File: config.mk
export PLATFORM = asap7
export DESIGN_NAME = keypad_scanner
export DESIGN_NICKNAME = d
export VERILOG_FILES = /design/src/rtl/keypad_scanner.sv
export SDC_FILE = /design/constraint.sdc
export NUM_CORES = 1
export LEC_CHECK = 0
export BUFFER_PORTS_ARGS = -buffer_cell BUFx4_ASAP7_75t_R
export CAP_MARGIN = 40
export CORE_MARGIN = 1.2
export CORE_UTILIZATION = 58
export CORNER = BC
export CTS_BUF_LIST = BUFx4_ASAP7_75t_R
export DETAILED_ROUTE_END_ITERATION = 10
export GPL_TIMING_DRIVEN = 0
export PLACE_DENSITY = 0.92
export SYNTH_ARGS = -nofsm -noshare
export SYNTH_HDL_FRONTEND = slang
export SYNTH_SLANG_ARGS = --single-unit
File: constraint.sdc
# times in ps, capacitances in fF
create_clock -name clk -period 710 [get_ports clk]
set_clock_uncertainty 10 [all_clocks]
set_input_delay 142 -clock clk [delete_from_list [all_inputs] [get_ports clk]]
set_output_delay 142 -clock clk [all_outputs]
set_load 1 [all_outputs]
File: src/rtl/keypad_scanner.sv
// 4x4 matrix keypad scanner: strobes columns, samples rows, and accepts a single key
// only after it is seen in DEBOUNCE_SCANS consecutive full scans. Release is debounced the same way.
module keypad_scanner #(
    parameter int SCAN_DIV       = 1000,
    parameter int DEBOUNCE_SCANS = 8
) (
    input  logic       clk,
    input  logic       rst_n,
    input  logic [3:0] row_n,
    output logic [3:0] col_n,
    output logic [3:0] key_code,
    output logic       key_valid,
    output logic       key_held,
    output logic [1:0] dbg_state_o
);

    localparam int SW = $clog2(SCAN_DIV);
    localparam int CW = $clog2(DEBOUNCE_SCANS + 1);
    localparam logic [SW-1:0] SLOT_LAST = SW'(SCAN_DIV - 1);
    localparam logic [CW-1:0] CNT_DONE  = CW'(DEBOUNCE_SCANS);

    typedef enum logic [1:0] {IDLE, DEBOUNCE, HELD, RELEASE} state_t;

    state_t          state_q, state_d;
    logic [3:0]      row_s1_q, row_s2_q;
    logic [SW-1:0]   slot_cnt_q, slot_cnt_d;
    logic [1:0]      col_idx_q, col_idx_d;
    logic [3:0]      col_n_q, col_n_d;
    logic [15:0]     snap_q, snap_d, snap_full;
    logic [CW-1:0]   cnt_q, cnt_d, cnt_inc;
    logic [3:0]      cand_q, cand_d;
    logic [3:0]      key_code_q, key_code_d;
    logic            key_valid_q, key_valid_d;
    logic            key_held_q, key_held_d;
    logic            slot_tick, scan_end;
    logic [4:0]      hits;
    logic [3:0]      hit_idx;
    logic            is_none, is_single;

    // Synchronizer idles at "no row pulled low" so reset never looks like a press.
    always_ff @(posedge clk or negedge rst_n) begin
        if (!rst_n) begin
            row_s1_q <= 4'hF;
            row_s2_q <= 4'hF;
        end else begin
            row_s1_q <= row_n;
            row_s2_q <= row_s1_q;
        end
    end

    assign slot_tick = (slot_cnt_q == SLOT_LAST);
    assign scan_end  = slot_tick && (col_idx_q == 2'd3);

    // The current column's rows are merged in so scan evaluation sees all 16 keys.
    always_comb begin
        snap_full = snap_q;
        for (int r = 0; r < 4; r++) begin
            snap_full[{2'(r), col_idx_q}] = ~row_s2_q[r];
        end
    end

    always_comb begin
        hits    = 5'd0;
        hit_idx = 4'd0;
        for (int i = 0; i < 16; i++) begin
            if (snap_full[i]) begin
                hits    = hits + 5'd1;
                hit_idx = 4'(i);
            end
        end
    end

    assign is_none   = (hits == 5'd0);
    assign is_single = (hits == 5'd1);

    always_comb begin
        slot_cnt_d = slot_tick ? '0 : slot_cnt_q + SW'(1);
        col_idx_d  = slot_tick ? col_idx_q + 2'd1 : col_idx_q;
        col_n_d    = slot_tick ? ~(4'b0001 << col_idx_d) : col_n_q;
        snap_d     = snap_q;
        if (scan_end) begin
            snap_d = '0;
        end else if (slot_tick) begin
            snap_d = snap_full;
        end
    end

    always_ff @(posedge clk or negedge rst_n) begin
        if (!rst_n) begin
            slot_cnt_q <= '0;
            col_idx_q  <= 2'd0;
            col_n_q    <= 4'b1110;
            snap_q     <= '0;
        end else begin
            slot_cnt_q <= slot_cnt_d;
            col_idx_q  <= col_idx_d;
            col_n_q    <= col_n_d;
            snap_q     <= snap_d;
        end
    end

    assign cnt_inc = cnt_q + CW'(1);

    always_comb begin
        state_d     = state_q;
        cnt_d       = cnt_q;
        cand_d      = cand_q;
        key_code_d  = key_code_q;
        key_valid_d = 1'b0;
        key_held_d  = key_held_q;
        if (scan_end) begin
            unique case (state_q)
                IDLE: begin
                    if (is_single) begin
                        cand_d  = hit_idx;
                        cnt_d   = CW'(1);
                        state_d = DEBOUNCE;
                    end
                end
                DEBOUNCE: begin
                    if (is_single && (hit_idx == cand_q)) begin
                        if (cnt_inc == CNT_DONE) begin
                            key_code_d  = cand_q;
                            key_valid_d = 1'b1;
                            key_held_d  = 1'b1;
                            cnt_d       = '0;
                            state_d     = HELD;
                        end else begin
                            cnt_d = cnt_inc;
                        end
                    end else begin
                        cnt_d   = '0;
                        state_d = IDLE;
                    end
                end
                HELD: begin
                    if (is_none) begin
                        cnt_d   = CW'(1);
                        state_d = RELEASE;
                    end
                end
                RELEASE: begin
                    if (is_none) begin
                        if (cnt_inc == CNT_DONE) begin
                            key_held_d = 1'b0;
                            cnt_d      = '0;
                            state_d    = IDLE;
                        end else begin
                            cnt_d = cnt_inc;
                        end
                    end else begin
                        cnt_d   = '0;
                        state_d = HELD;
                    end
                end
                default: state_d = IDLE;
            endcase
        end
    end

    always_ff @(posedge clk or negedge rst_n) begin
        if (!rst_n) begin
            state_q     <= IDLE;
            cnt_q       <= '0;
            cand_q      <= 4'd0;
            key_code_q  <= 4'd0;
            key_valid_q <= 1'b0;
            key_held_q  <= 1'b0;
        end else begin
            state_q     <= state_d;
            cnt_q       <= cnt_d;
            cand_q      <= cand_d;
            key_code_q  <= key_code_d;
            key_valid_q <= key_valid_d;
            key_held_q  <= key_held_d;
        end
    end

    assign col_n       = col_n_q;
    assign key_code    = key_code_q;
    assign key_valid   = key_valid_q;
    assign key_held    = key_held_q;
    assign dbg_state_o = state_q;

endmodule

==> results.cfg, run 1 <==
[setup_path]
worstPathRequired_ps = 735
crit_slowest_cell = DFFASRHQNx1
rrSetupSlack_ps = 3
critPathMaxStageDelay_ps = 46
r2r-start = col_idx_q[0]
critPathMostFrequentCell = FAx1
start_kind = flip-flop
critPathArrivalTime_ps = 732
end_kind = flip-flop
reg2reg_to = cand_q[1]
worstSetupPathType = flip-flop to flip-flop
critPathMaxFanout = 8
crit_start = col_idx_q[0]
worstSetupEndpoint = cand_q[1]
reg2regPathDepth = 32

[logic_synthesis]
syn_area_um2 = 61.4
synth_warnings = 1
syn-instance-count = 460
synth_comb_area_leader = simple AND/OR/NAND/NOR gates
synth_largest_area_cell = DFFASRHQNx1
synth_common_cells = 56 x DFFASRHQNx1, 53 x INVx1, 33 x AO21x1
synth.top_cell.area_share_pct = 34.6
avgSynthCellArea_um2 = 0.133
synthAdderAreaFrac_pct = 2.52
synth.most_common_cell = DFFASRHQNx1
async_flop_share_pct = 100
synthXorXnorAreaFrac_pct = 8.81
yosys_most_used_dff = DFFASRHQNx1
synth_seq_cells = 56
synth_simple_gate_area_share_pct = 23.5
yosysSeqAreaShare_pct = 34.6
synth.distinct_cells = 42
synth_area_leaders = DFFASRHQNx1 35%, AO21x1 4.7%, NAND2x1 4.6%
synth_compound_area_share_pct = 22.4

[timing]
slew_viol_final = 0
post-route-period-util_pct = 99.6
fin_ws_ps = 3.06
worst_slew_pin_slew_ps = 145
maxSlewHeadroom_pct = 54.6
fin_tns_setup_ps = 0
max_freq_mhz = 1410
setup_viol_count_final = 0
rsz0062_at_grt = true
hold_viol_final = 0
fin_crit_ps = 707

[clock_tree]
cts_buffers = 5
h-tree-depth = 2
worstSkewPairLatency_ps = 48
cts_max_path_buffers = 2
clock-root-buffer = BUFx4
cts_tree = done
cts_num_sinks = 56
path_clk_slew_ps = 28

[global_routing]
grt_pass1_wl_mm = 2.05
grt_pass1_vias = 4353
grtUsageTotal_pct = 9.49
grt_max_degree = 57
grt.overflow.total = 0

[finish]
stdcell_area_um2 = 71.6
syn2layout_area_growth_pct = 16.6
n_fill_cell = 504
instances_no_fill = 633
multi_input_area_um2 = 35.6
nets = 569
drive_gt1_share_pct = 31.3
antennaDiodeCount = 0
regArea_um2 = 21.2

[detailed_routing]
vias = 4643
drtIter0Drc = 109
drt.antenna.violating_nets = 0
route.detailed.drc = 0
drt-total-wl_mm = 1.27
avgRoutedWirePerCell_um = 2.00
routed_via_density = 7.33
first_pass_iters = 6

[hold_path]
holdPathStages = 1
hold_class = flip-flop to flip-flop

[die]
boundaryPins = 18
dieArea_um2 = 161
die_h_um = 12.7
core_um2 = 102
initial_core_util_pct = 60.2
die_w_um = 12.7
rows = 37

[run_status]
status = finished, final reports clean

[placement]
dpl_cell_area_um2 = 68.0
place_inst = 606
gp_congestion = 0.582
dp_hpwl_um = 921
dp_slack_ps = -45.8
port_buffers = 17

[run]
maxCapViolCount = 0

[power]
p_per_area_nw_per_um2 = 2490
ir_drop_mv = 1.52
p_leak_nw = 45.3
-- kinds of logic (layout without fill, tap and decap cells) --
family | Yosys count | count (layout)
xor gates and xnor gates | 33 | 33
AOI/OAI and AO/OA | 122 | 122
DFF | 56 | 56
other | 1 | 56
and+or+nand+nor | 156 | 156
adders and majority gates | 9 | 9
buffers and inverters | 83 | 127
-- critical path: cells and delay by family (launching register included) --
kind	cells	cell delay (ps)
buf+inv	9	116
fa+ha+maj	5	149
xor+xnor	4	97
simple gates	9	183
flops	1	46
compound gates	5	86
-- repair_timing --
item	in CTS	in global routing
pin swaps	15	25
hold buffers	0	0
setup endpoints to repair	16	16
resized for setup	12	7
setup buffers	16	5
-- routing by layer --
metal / vias up / track usage, % / wire [um]
M7: - / 0 / 0
M6: 0 / 0 / 0
M5: 0 / 1.96 / 28
M4: 38 / 1.64 / 127
M3: 340 / 22.1 / 727
M2: 2576 / 19.9 / 383
M1: 1689 / - / -
-- registers in the layout (all words and copies together) (netlist names) --
register,flops
cand_q,4
cnt_q,4
col_idx_q,2
col_n,4
dbg_state_o,2
key_code,4
key_held,1
key_valid,1
row_s1_q,4
row_s2_q,4
slot_cnt_q,10
snap_q,16
-- how the worst min path moves through the flow --
stage,to,start,slack (ps)
2_1_floorplan,row_s2_q[0],row_s1_q[0],21
3_3_place_gp,row_s2_q[2],row_s1_q[2],21
3_5_place_dp,row_s2_q[2],row_s1_q[2],22
4_1_cts,row_s2_q[2],row_s1_q[2],22
5_1_grt,row_s2_q[2],row_s1_q[2],22
6_report,row_s2_q[2],row_s1_q[2],21
-- placed cells by master (no fill, tap or decap), types with 6 or more instances in the layout --
cell type / synthesis / routed
INVx1: 53 / 51
OR2x2: 11 / 11
OAI21x1: 15 / 15
AO32x1: 6 / 6
AND3x1: 26 / 26
AO22x1: 8 / 8
BUFx3: 5 / 23
BUFx2: 18 / 15
XNOR2x2: 16 / 16
TIEHIx1: 1 / 56
NAND2x1: 32 / 26
NAND2x2: 0 / 6
XOR2x2: 9 / 9
BUFx4: 0 / 22
OR3x1: 29 / 29
NOR2x1: 14 / 14
BUFx6f: 4 / 7
AND2x2: 19 / 17
DFFASRHQNx1: 56 / 56
OA21x2: 20 / 20
AO21x1: 33 / 33
XNOR2x1: 7 / 7
OR4x1: 10 / 10
AO221x1: 6 / 6
AOI21x1: 17 / 17
-- report_power, final --
group | leakage, nW | switching, mW | internal [mW] | total [mW]
registers | 5.82 | 0.000330 | 0.0707 | 0.0710
logic | 38.8 | 0.0224 | 0.0190 | 0.0414
clock network | 0.681 | 0.0443 | 0.0217 | 0.0660
total | 45.3 | 0.0670 | 0.111 | 0.178
-- stage by stage --
step                utilization (%)  power (mW)  hold WS [ps]
floorplan                         -       0.104          20.8
global placement               66.7       0.109          21.4
detailed placement             66.7       0.110          21.6
CTS                            69.4       0.177          22.0
global route                   70.2       0.184          22.4
finish                         70.2       0.178          21.5
-- final cells by class --
class | instances | share of cell area (%)
tap | 74 | 3.02
multi-input combinational | 320 | 49.8
timing repair buffer | 38 | 4.99
tie | 56 | 3.42
inverter | 54 | 3.36
clock buffer | 5 | 0.713
buffer | 27 | 4.30
sequential | 56 | 29.7
clock inverter | 3 | 0.733
Note: power is estimated with default switching activity, not from simulation.
==> run 2: changes to the inputs <==
- CORE_ASPECT_RATIO: not set -> 2
==> run 2 against run 1 <==
Net effect: the flow now finishes with violations (setup timing); critical endpoint unchanged; first-iteration DRC count fell by 15%; largest power group unchanged; power decreased by 2.8%; final cell count up 5.4%; critical path depth fell by 1.
==> results.cfg, run 2 (synthesis results as in run 1) <==
[placement]
gp_congestion = 0.601
dpl_cell_area_um2 = 69.0
port_buffers = 17
dp_slack_ps = -52.9
dp_hpwl_um = 979

[timing]
fin_ws_ps = -7.87
rsz0062_at_grt = true
holdWs_ps = 19.1
hold_viol_final = 0
fin_tns_setup_ps = -27.4
post-route-period-util_pct = 101
max_freq_mhz = 1390
maxSlewHeadroom_pct = 65.2
fin_crit_ps = 718
worst_slew_pin_slew_ps = 111
setup_viol_count_final = 4
slew_viol_final = 0

[global_routing]
grt_max_degree = 57
grt_pass1_wl_mm = 2.10
grtUsageTotal_pct = 10.2
grt_pass1_vias = 4441
grt.overflow.total = 0

[finish]
n_fill_cell = 458
drive_gt1_share_pct = 31.0
largest_reg_flops = 16
mostFrequentLayoutCells = 56 x DFFASRHQNx1, 56 x TIEHIx1, 51 x INVx1, 33 x AO21x1
multi_input_area_um2 = 35.5
regMostFlops = snap_q
nets = 571
antennaDiodeCount = 0
regArea_um2 = 21.2
largestRegisters = snap_q (16), slot_cnt_q (10)
syn2layout_area_growth_pct = 18.2
stdcell_area_um2 = 72.6

[setup_path]
start_kind = flip-flop
crit_slowest_cell = DFFASRHQNx1
end_kind = flip-flop
critPathArrivalTime_ps = 742
cp_top_family = simple AND/OR/NAND/NOR gates
worstSetupPathType = flip-flop to flip-flop
critPathMaxStageDelay_ps = 59
path_buf_inv = 8
worstPathRequired_ps = 734
critPathMostFrequentCell = FAx1
critPathMaxFanout = 6

[detailed_routing]
drtIter0Drc = 93
wl_m3_um = 806
routed_via_density = 6.95
drt-total-wl_mm = 1.33
vias = 4636
avgRoutedWirePerCell_um = 1.99
first_pass_iters = 4
route.detailed.drc = 0
routed.top_layer = M5
route.m4.wl_um = 105
drt.antenna.violating_nets = 0
wirelength_m2_um = 325

[run_status]
violations = setup timing
status = complete, but fails checks

[clock_tree]
cts_num_sinks = 56
cts_tree = done
hold_buffers = 0
cts_buffers = 5
h-tree-depth = 2
clock-root-buffer = BUFx4
cts_max_path_buffers = 2
path_clk_slew_ps = 24
worstSkewPairLatency_ps = 47

[power]
seq_power_share_pct = 40.9
p_switching_uw = 62.4
p_per_area_nw_per_um2 = 2390
clock_power_share_pct = 35.8
p_int_uw = 111
swShare_pct = 36.0
comb_power_share_pct = 23.2
p_leak_nw = 45.8
ir_drop_mv = 1.08

[die]
die_w_um = 9.67
die_h_um = 16.9
core_um2 = 103
boundaryPins = 18
initial_core_util_pct = 59.7
dieArea_um2 = 164
rows = 53

[run]
maxCapViolCount = 0

[hold_path]
hold_class = flip-flop to flip-flop
## run 2: layout make-up
type / instances / share of cell area, %
Multi-Input combinational cell: 320 / 48.9
Sequential cell: 56 / 29.3
Timing Repair Buffer: 39 / 5.20
Buffer: 28 / 4.36
Tap cell: 106 / 4.26
Tie cell: 56 / 3.38
Inverter: 54 / 3.32
Clock buffer: 6 / 0.844
Clock inverter: 2 / 0.522
## run 2: worst paths after layout
kind                               from     endpoint  slack (ps)  cells after the start
max                        col_idx_q[1]    cand_q[1]          -8                     31
min                         row_s1_q[3]  row_s2_q[3]          19                      1
max reg2reg                col_idx_q[1]    cand_q[1]          -8                     31
min reg2reg                 row_s1_q[3]  row_s2_q[3]          19                      1
max in group asynchronous         rst_n  row_s1_q[0]         537                      1
min in group asynchronous         rst_n  key_code[0]         100                      1
## run 2: power groups by stage
stage | Combinational [mW] | Clock [mW] | Sequential (mW)
global route | 0.0418 | 0.0646 | 0.0710
floorplan | 0.0310 | 0 | 0.0733
finish | 0.0403 | 0.0621 | 0.0709
detailed placement | 0.0367 | 0 | 0.0733
global placement | 0.0363 | 0 | 0.0733
CTS | 0.0394 | 0.0617 | 0.0709
## run 2: what timing repair did
item	CTS	global route
endpoints found under the setup margin	16	16
setup buffers	17	5
endpoints found under the hold margin	0	0
pin swaps	17	14
gates resized for setup	19	3
## run 2: metal layers
| metal | global-route usage, % | vias up |
|---|---|---|
| M1 | - | 1693 |
| M5 | 4.63 | 0 |
| M4 | 1.59 | 87 |
| M7 | 0 | - |
| M6 | 0 | 0 |
| M3 | 25.8 | 342 |
| M2 | 16.2 | 2514 |
## run 2: metrics by stage
step | utilization (%) | instances | power [mW]
after CTS | 70.1 | 662 | 0.172
after detailed placement | 67.1 | 638 | 0.110
final | 70.6 | 667 | 0.173
after global routing | 70.6 | 667 | 0.177
after global placement | 67.1 | 638 | 0.110
after floorplan | - | 515 | 0.104
==> run 3: changes to the inputs <==
- CAP_MARGIN: 40 -> not set
- CORE_UTILIZATION: 58 -> 63
- PLACE_DENSITY: 0.92 -> 0.94
- clock period: 710 -> 730 ps (I/O delays scaled with it)
==> run 3 against run 2 <==
Net effect: the flow now finishes without violations; global-route usage up 0.38 points; sequential share of layout area about the same; die area down 6.4%; setup slack better by 14 ps; critical path depth up 1; fmax down 0.81%; critical path type unchanged; largest cell class unchanged; highest routed layer unchanged.
==> results.cfg, run 3 (synthesis results as in run 1) <==
[timing]
maxSlewHeadroom_pct = 64.6
fin_tns_setup_ps = 0
hold_viol_final = 0
max_freq_mhz = 1380
fin_ws_ps = 6.28
fin_crit_ps = 724
rsz0062_at_grt = true
worst_slew_pin_slew_ps = 113
post-route-period-util_pct = 99.1
slew_viol_final = 0
setup_viol_count_final = 0

[die]
die_h_um = 16.4
initial_core_util_pct = 64.5
boundaryPins = 18
rows = 51
core_um2 = 95.2
dieArea_um2 = 153
die_w_um = 9.38

[hold_path]
holdPathStages = 1
hold_class = flip-flop to flip-flop
hp-start = row_s1_q[3]
min_to = row_s2_q[3]

[detailed_routing]
drt.antenna.violating_nets = 0
vias = 4705
avgRoutedWirePerCell_um = 2.09
first_pass_iters = 4
route.detailed.drc = 0
routed_via_density = 7.05
drtIter0Drc = 136
drt-total-wl_mm = 1.39

[run_status]
status = finished, final reports clean

[setup_path]
reg2reg_to = cand_q[2]
critPathArrivalTime_ps = 748
crit_slowest_cell = DFFASRHQNx1
reg2regPathDepth = 32
rrSetupSlack_ps = 6
critPathMaxFanout = 7
end_kind = flip-flop
start_kind = flip-flop
critPathMaxStageDelay_ps = 47
r2r-start = col_idx_q[0]
worstSetupPathType = flip-flop to flip-flop
worstPathRequired_ps = 754

[clock_tree]
clock-root-buffer = BUFx4
worstSkewPairLatency_ps = 46
hold_buffers = 0
cts_num_sinks = 56
cts_max_path_buffers = 2
cts_buffers = 5
path_clk_slew_ps = 24
cts_tree = done
h-tree-depth = 2

[finish]
regMostFlops = snap_q
largestRegisters = snap_q (16), slot_cnt_q (10)
largest_reg_flops = 16
stdcell_area_um2 = 72.5
syn2layout_area_growth_pct = 18.1
drive_gt1_share_pct = 31.0
nets = 575
mostFrequentLayoutCells = 56 x DFFASRHQNx1, 56 x TIEHIx1, 52 x INVx1, 33 x AO21x1, 31 x NAND2x1
antennaDiodeCount = 0

[placement]
dp_slack_ps = -45.4
gp_congestion = 0.572
dp_hpwl_mm = 1.01
port_buffers = 17
dpl_cell_area_um2 = 68.5

[power]
p_per_area_nw_per_um2 = 2330
ir_drop_mv = 0.964
p_leak_nw = 45.8

[global_routing]
grt_max_degree = 57
grt_pass1_wl_mm = 2.06
grt.overflow.total = 0
grt_pass1_vias = 4309
grtUsageTotal_pct = 10.5

[run]
maxCapViolCount = 0
==> run 3: changes by cell type in the layout (fill, tap and decap cells not counted), sizes merged <==
cell,delta
BUF,+4
==> run 3: layout make-up <==
type	count	area [um2]
Buffer	28	3.16
Clock buffer	6	0.612
Clock inverter	2	0.379
Fill cell	406	22.7
Inverter	54	2.39
Multi-Input combinational cell	320	35.2
Sequential cell	56	21.2
Tap cell	102	2.97
Tie cell	56	2.45
Timing Repair Buffer	43	4.07
==> run 3: critical path: cells and delay by family, from the launching register on <==
kind,cells,cell delay (ps)
buffers and inverters,9,124
DFF,1,47
and+or+nand+nor,9,185
AOI/OAI and AO/OA,5,87
xor gates and xnor gates,4,98
adders and majority gates,5,152
==> run 3: report_power, final <==
| group | switching [mW] | internal [mW] | total (mW) | leakage [nW] |
|---|---|---|---|---|
| Clock | 0.0378 | 0.0217 | 0.0595 | 0.583 |
| Combinational | 0.0220 | 0.0179 | 0.0400 | 39.4 |
| Sequential | 0.000350 | 0.0687 | 0.0690 | 5.82 |
==> run 3: how the worst max path moves through the flow <==
| stage | startpoint | endpoint | slack (ps) | depth (start not counted) |
|---|---|---|---|---|
| after floorplan | col_idx_q[1] | cand_q[0] | 5 | 28 |
| after global placement | col_idx_q[1] | cand_q[0] | -33 | 28 |
| after detailed placement | col_idx_q[1] | cand_q[0] | -45 | 28 |
| after CTS | col_idx_q[0] | cand_q[0] | 0.7 | 32 |
| after global routing | col_idx_q[0] | cand_q[2] | -12 | 32 |
| final | col_idx_q[0] | cand_q[2] | 6 | 32 |
==> run 3: metrics by stage <==
step / utilization (%) / hold WS (ps) / cells / power, mW
2_1_floorplan: - / 20.8 / 515 / 0.101
3_3_place_gp: 72.0 / 20.9 / 634 / 0.106
3_5_place_dp: 72.0 / 21.8 / 634 / 0.107
4_1_cts: 73.8 / 22.1 / 649 / 0.167
5_1_grt: 76.2 / 23.1 / 667 / 0.173
6_report: 76.2 / 21.9 / 667 / 0.169
==> run 3: repair_timing <==
item | 4_1_cts | 5_1_grt
setup buffers | 8 | 18
hold endpoints to repair | 0 | 0
setup endpoints to repair | 16 | 16
resized for setup | 4 | 13
pin swaps | 5 | 10
==> run 3: routing by layer <==
layer  track usage [%]  wire (um)  vias up
M2                16.2        348     2578
M4                1.38        106       66
M3                28.9        877      359
M5                3.04         61        0
M6                   0          0        0
M1                   -          -     1702
M7                   0          0        -
